[config.mk]
export PLATFORM = ihp-sg13g2
export DESIGN_NAME = instruction_fetch_unit
export DESIGN_NICKNAME = d
export VERILOG_FILES = /design/src/rtl/instruction_fetch_unit.sv
export SDC_FILE = /design/constraint.sdc
export NUM_CORES = 1
export LEC_CHECK = 0
export BUFFER_PORTS_ARGS = -buffer_cell sg13g2_buf_1
export CORE_ASPECT_RATIO = 1.5
export CORE_MARGIN = 25
export CORE_UTILIZATION = 29
export DETAILED_ROUTE_END_ITERATION = 8
export GPL_TIMING_DRIVEN = 0
export PLACE_DENSITY = 0.5
export SKIP_CTS_REPAIR_TIMING = 1
export SLEW_MARGIN = 0
export SYNTH_ARGS = -nofsm -noshare
export SYNTH_HDL_FRONTEND = slang
export SYNTH_SLANG_ARGS = --single-unit
[constraint.sdc]
create_clock -name clk -period 3.05 [get_ports clk]
set_clock_uncertainty 0.1 [all_clocks]
set_input_delay 0.1525 -clock clk [delete_from_list [all_inputs] [get_ports clk]]
set_output_delay 0.1525 -clock clk [all_outputs]
set_load 0.01 [all_outputs]
[src/rtl/instruction_fetch_unit.sv]
`timescale 1ns/1ps
`default_nettype none
// ============================================================================
// Module   : instruction_fetch_unit
// Purpose  : Pipeline front end. Owns the PC, keeps at most one instruction
//            memory request in flight, and buffers the returned word for the
//            IF/ID register. Also drives the IF/ID load-enable and flush.
// Ports    : clk, Reset            - clock, async active-high reset
//            Stall                 - ID hazard, IF/ID must hold
//            Redirect, Redirect_Target - taken branch/jump, new PC
//            imem_req/imem_addr    - fetch request strobe and address
//            imem_valid/imem_rdata - in-order response strobe and data
//            Instr_Out/PCOG_Out/PC4_Out - buffered instruction, its PC, PC+4
//            IF_ID_LE/IF_ID_Flush  - IF/ID load enable and flush
// Revision : 1.0 - initial release
// ============================================================================
module instruction_fetch_unit #(
  parameter logic [31:0] RESET_PC  = 32'h00000000,
  parameter logic [31:0] NOP_INSTR = 32'h00000013
) (
  input  logic        clk,
  input  logic        Reset,
  input  logic        Stall,
  input  logic        Redirect,
  input  logic [31:0] Redirect_Target,
  output logic        imem_req,
  output logic [31:0] imem_addr,
  input  logic        imem_valid,
  input  logic [31:0] imem_rdata,
  output logic [31:0] Instr_Out,
  output logic [31:0] PCOG_Out,
  output logic [31:0] PC4_Out,
  output logic        IF_ID_LE,
  output logic        IF_ID_Flush
);

  localparam logic [31:0] RESET_PC4 = RESET_PC + 32'd4;

  // FETCH: issue request; WAIT: response pending; HOLD: word buffered for
  // IF/ID; DROP: response pending but already invalidated by a redirect.
  typedef enum logic [1:0] {
    S_FETCH = 2'd0,
    S_WAIT  = 2'd1,
    S_HOLD  = 2'd2,
    S_DROP  = 2'd3
  } state_t;

  state_t      state_q, state_d;
  logic [31:0] pc_q, pc_d;
  logic [31:0] instr_q, instr_d;
  logic [31:0] pcog_q, pcog_d;
  logic [31:0] pc4_q, pc4_d;
  logic [31:0] redirect_pc;

  // Redirect targets are forced to word alignment.
  assign redirect_pc = {Redirect_Target[31:2], 2'b00};

  // Reset gating keeps the strobes low for the whole time Reset is high,
  // independent of what Redirect/Stall are doing.
  assign imem_req    = (state_q == S_FETCH) & ~Redirect & ~Reset;
  assign imem_addr   = pc_q;
  assign IF_ID_LE    = (state_q == S_HOLD) & ~Stall & ~Redirect & ~Reset;
  assign IF_ID_Flush = Redirect & ~Reset;

  assign Instr_Out = instr_q;
  assign PCOG_Out  = pcog_q;
  assign PC4_Out   = pc4_q;

  always_comb begin
    state_d = state_q;
    pc_d    = pc_q;
    instr_d = instr_q;
    pcog_d  = pcog_q;
    pc4_d   = pc4_q;

    if (Redirect) begin
      // Redirect overrides stall and every normal transition. An in-flight
      // response is still owed by memory, so it must be absorbed (DROP)
      // unless it arrives in this very cycle.
      pc_d = redirect_pc;
      case (state_q)
        S_FETCH: state_d = S_FETCH;
        S_WAIT:  state_d = imem_valid ? S_FETCH : S_DROP;
        S_HOLD: begin
          instr_d = NOP_INSTR;
          state_d = S_FETCH;
        end
        S_DROP:  state_d = imem_valid ? S_FETCH : S_DROP;
        default: state_d = S_FETCH;
      endcase
    end else begin
      // imem_valid outside WAIT/DROP is a protocol violation and is ignored.
      case (state_q)
        S_FETCH: begin
          if (imem_req) state_d = S_WAIT;
        end
        S_WAIT: begin
          if (imem_valid) begin
            instr_d = imem_rdata;
            pcog_d  = pc_q;
            pc4_d   = pc_q + 32'd4;
            state_d = S_HOLD;
          end
        end
        S_HOLD: begin
          if (IF_ID_LE) begin
            pc_d    = pc_q + 32'd4;
            instr_d = NOP_INSTR;
            state_d = S_FETCH;
          end
        end
        S_DROP: begin
          if (imem_valid) state_d = S_FETCH;
        end
        default: state_d = S_FETCH;
      endcase
    end
  end

  always_ff @(posedge clk or posedge Reset) begin
    if (Reset) begin
      state_q <= S_FETCH;
      pc_q    <= RESET_PC;
      instr_q <= NOP_INSTR;
      pcog_q  <= RESET_PC;
      pc4_q   <= RESET_PC4;
    end else begin
      state_q <= state_d;
      pc_q    <= pc_d;
      instr_q <= instr_d;
      pcog_q  <= pcog_d;
      pc4_q   <= pc4_d;
    end
  end

endmodule
`default_nettype wire

; Word level (Yosys, flattened, before mapping)
; Index checks and enable logic that the tools add are counted.
[op_classes]
n_addsub = 1
eq_ne = 8
mux = 16
bitwise = 9
reduce_logical = 10
[op_table]
columns = op, count
row1 = 2-to-1 mux 32 bit, 7
row2 = one-hot mux 32 bit (2 select lines), 1
row3 = "adder 32 x 3 -> 32 bit, second input constant", 1
row4 = 2-to-1 mux 2 bit, 6
row5 = "inequality test 3 bit, second input constant", 4
row6 = one-hot mux 2 bit (4 select lines), 1
row7 = AND reduction 4 bit, 2
row8 = AND 1 bit, 6
row9 = nonzero test 2 bit, 3
row10 = "equality test 2 bit, second input constant", 2
row11 = one-hot mux 2 bit (2 select lines), 1
row12 = OR reduction 2 bit, 2
row13 = NOT 1 bit, 3
row14 = AND reduction 3 bit, 1
row15 = "equality test 2 x 1 -> 1 bit, second input constant", 1
row16 = logical NOT 2 bit, 1
row17 = "inequality test 2 x 1 -> 1 bit, second input constant", 1
row18 = AND reduction 2 bit, 1
[word_totals]
reg_bits = 130
input_bits = 69
output_inout_bits = 131
elab_cells = 49

; Logic depth before layout (Yosys ltp)
[logic_depth]
word_depth = 7
depth_mapped = 9
mapped_depth_nobuf = 5

; Least setup slack after synthesis
; OpenSTA, ideal clock, no wires.
[synth_timing]
kind = reg-to-reg
from = register pc_q[3] (netlist: imem_addr[3])
to = register pc_q[15] (netlist: imem_addr[15])
arrival_time_ns = 1.141
required_time_ns = 2.822
setup_slack_ns = 1.681
path_stages_with_launch = 10
n_path_buf = 4
period_less_slack_ns = 1.369
cell_sequence = dfrbpq_1 buf_8 and4_1 buf_4 and3_2 buf_8 buf_16 nand4_1 xor2_1 o21ai_1
[synth_via]
elab_chain_len = 4
[synth_lines]
columns = item, line_no
row1 = "start, declared", 49  ; logic [31:0] pc_q, pc_d;
row2 = "start signal, assigned", 129  ; pc_q <= pc_d;
row3 = adder 32 x 3 -> 32 bit, 107  ; pc_d = pc_q + 32'd4;
row4 = 2-to-1 mux 32 bit, 106  ; if (IF_ID_LE) begin
row5 = 2-to-1 mux 32 bit, 93  ; case (state_q)
row6 = 2-to-1 mux 32 bit, 76  ; if (Redirect) begin
; No other way between the ends. The select of a mux whose other input is x is not followed.
; A chain may end at the register's enable or synchronous reset.

; Worst setup path in the final report
[layout_timing]
from = register pc_q[5] (netlist: imem_addr[5])
to = register pc_q[15] (netlist: imem_addr[15])
; The elaborated chain is that of the path after synthesis.

==> results.json <==
{
  "clk_latency_ps": 370,
  "cts_buffers": 49,
  "grt_pass1_vias": 5483,
  "nNetsFinal": 1034,
  "antenna_found_initial": 0,
  "wl_metal2_mm": 18.1,
  "drv_fanout": 1,
  "core_area_sq_um": 37200,
  "rsz0062_at_grt": "false",
  "wl_mm": 32.1,
  "grt_usage_pct": 6.83,
  "syn_avg_cell_area_sq_um": 18.6,
  "dr.pass1.iters": 4,
  "violations": "fanout limit",
  "timing.fmax_ghz": 0.525,
  "tap_cells": 0,
  "finalHoldViolCount": 0,
  "die_y_um": 290,
  "pin_count": 200,
  "yosys_warnings": 1,
  "crit_path_end_kind": "flip-flop",
  "cp_slowest_cell": "dfrbpq_1",
  "via_per_inst": 5.62,
  "post_drt_wl_per_cell_um": 33.2,
  "peakVddDrop_v": 0.00390,
  "vias": 5438,
  "grt_max_degree": 17,
  "die_area_sq_um": 60700,
  "powerDensity_nw_per_um2": 415,
  "min_period_over_period_pct": 62.4,
  "crit_top_cell": "buf_1",
  "crit_chain": "and4_1 > buf_4 > buf_1 > and3_2 > buf_8 > buf_16 > buf_1 > nand4_1 > xor2_1 > o21ai_1",
  "utilization_pct": 41.6,
  "final.setup.worst_slack_ps": 1150,
  "start_util_pct": 29.8,
  "synthCells": 598,
  "area_delta_synth_final_pct": 39.6,
  "slowest_delay_ps": 250,
  "cts.clk_slew.worst_paths_ps": 30,
  "wl_metal3_mm": 13.6,
  "holdWs_ps": 48.8,
  "placed_cell_area_sq_um": 12900,
  "cp.arrival_ps": 2040,
  "timing.final.crit_period_ps": 1900,
  "cts_tree": "done",
  "ys_seq_elements": 124,
  "max-clock-path-buffers": 3,
  "drive_above_1_share_pct": 9.41,
  "dpl.hpwl_mm": 25.0,
  "dp_cells": 850,
  "overflow": 0,
  "drc": 0,
  "cts.sinks": 124,
  "reg2regPathDepth": 10,
  "tns_ps": 0,
  "drt_iter0_markers": 225,
  "dp_slack_ps": 1150,
  "total_power_mw": 6.43,
  "status": "finished with violations",
  "cp-start-kind": "flip-flop",
  "synth_area_sq_um": 11100,
  "final_area_sq_um": 15500,
  "port_buffers": 190,
  "critPathMaxFanout": 8,
  "whs_path_depth": 4,
  "synth_seq_area_share_pct": 54.7,
  "antennaDiodeCount": 0,
  "synth.distinct_cells": 33,
  "max_cap_violations": 0,
  "hp-class": "in -> reg",
  "crit_type": "reg -> reg",
  "drtAntennaViolNets": 0,
  "die_w_um": 210,
  "cts_max_level": 5,
  "synthFlopType": "dfrbpq_1",
  "grt_pass1_wl_mm": 44.6,
  "worst_pin_slew_ps": 335,
  "cts_root_buffer": "buf_8",
  "leakage_nw": 1470,
  "max-slew-margin-rel_pct": 86.6,
  "final_max_slew_viol_count": 0,
  "metal4_length_um": 328,
  "gp_congestion": 0.547,
  "cp.required_ps": 3190,
  "setup_violations": 0,
  "final_cells": 967,
  "rows": 62
}
## worst paths after layout
kind / from / to / slack [ps]
worst max-delay path: imem_addr[5]$_DFFE_PP0P_ / imem_addr[15]$_DFFE_PP0P_ / 1150
worst min-delay path: Redirect / state_q[1]$_DFFE_PP0P_ / 50
worst max register to register: imem_addr[5]$_DFFE_PP0P_ / imem_addr[15]$_DFFE_PP0P_ / 1150
worst min register to register: PC4_Out[24]$_DFFE_PP0P_ / PC4_Out[24]$_DFFE_PP0P_ / 180
max in group asynchronous: Reset / PC4_Out[15]$_DFFE_PP0P_ / 1650
min in group asynchronous: Reset / imem_addr[30]$_DFFE_PP0P_ / 590
## power breakdown
group / internal (mW) / switching, mW
sequential: 2.96 / 0.177
combinational: 0.492 / 0.606
clock: 1.56 / 0.638
total: 5.01 / 1.42
## cell usage after synthesis, types with 3 or more instances
library cell | number | share of area, %
dfrbpq_1 | 124 | 55
o21ai_1 | 94 | 7.7
nand2_1 | 74 | 4.8
nand3_1 | 51 | 4.2
xor2_1 | 41 | 5.4
inv_1 | 37 | 1.8
mux2_1 | 30 | 4.9
buf_1 | 27 | 1.8
nand4_1 | 17 | 1.7
xnor2_1 | 17 | 2.2
buf_8 | 16 | 3.4
buf_2 | 14 | 1.1
nor2_1 | 11 | 0.72
and2_1 | 6 | 0.49
and3_1 | 4 | 0.46
nand2b_1 | 4 | 0.33
nor4_2 | 4 | 0.78
and4_1 | 3 | 0.39
nand3b_1 | 3 | 0.34
## layer usage
metal,track usage (%),up-vias,share of wire (%)
Metal1,-,2821,-
Metal2,17.6,2541,56
Metal3,10.5,76,43
Metal4,0,0,1.0
Metal5,0,-,0
## registers in the layout, summed over array words and instances, names as in the netlist
signal     flops
Instr_Out     32
PCOG_Out      30
PC4_Out       30
state_q        2
imem_addr     30
## cells in the final DEF (no fill, tap or decap), drive strengths merged, types with 4 or more instances in the layout
cell         count
o21ai           94
and2             6
mux2            31
nand2           74
nor2            12
nand2b           4
buf            357
tielo            6
inv             41
nand4           17
and3             5
xor2            41
xnor2           17
dfrbpq         124
nand3           51
dlygate4sd3     64
nor4             6
## cell families after synthesis
kind of cell              after synthesis  share of synthesized area (%)
and+or+nand+nor                       189                           15.4
muxes                                  31                           5.08
DFF                                   124                           54.7
AOI/OAI and AO/OA                      96                           7.85
other                                   1                         0.0654
xor gates and xnor gates               58                           7.59
buffers and inverters                  99                           9.33
## worst max-delay path: cells and delay by family, from the launching register on
kind | cells | cell delay, ps
AOI/OAI and AO/OA | 1 | 100
xor gates and xnor gates | 1 | 130
buffers and inverters | 5 | 620
DFF | 1 | 250
and+or+nand+nor | 3 | 560
## cell type report
type                            count  area [sq um]
Clock inverter                      4          21.8
Inverter                           37           201
Timing Repair Buffer              311          2840
Fill cell                        2280         21700
Buffer                             62           835
Multi-Input combinational cell    374          3980
Tie cell                            6          43.5
Sequential cell                   124          6070
Clock buffer                       49          1500
No activity file was read; power rests on OpenSTA's default activity.
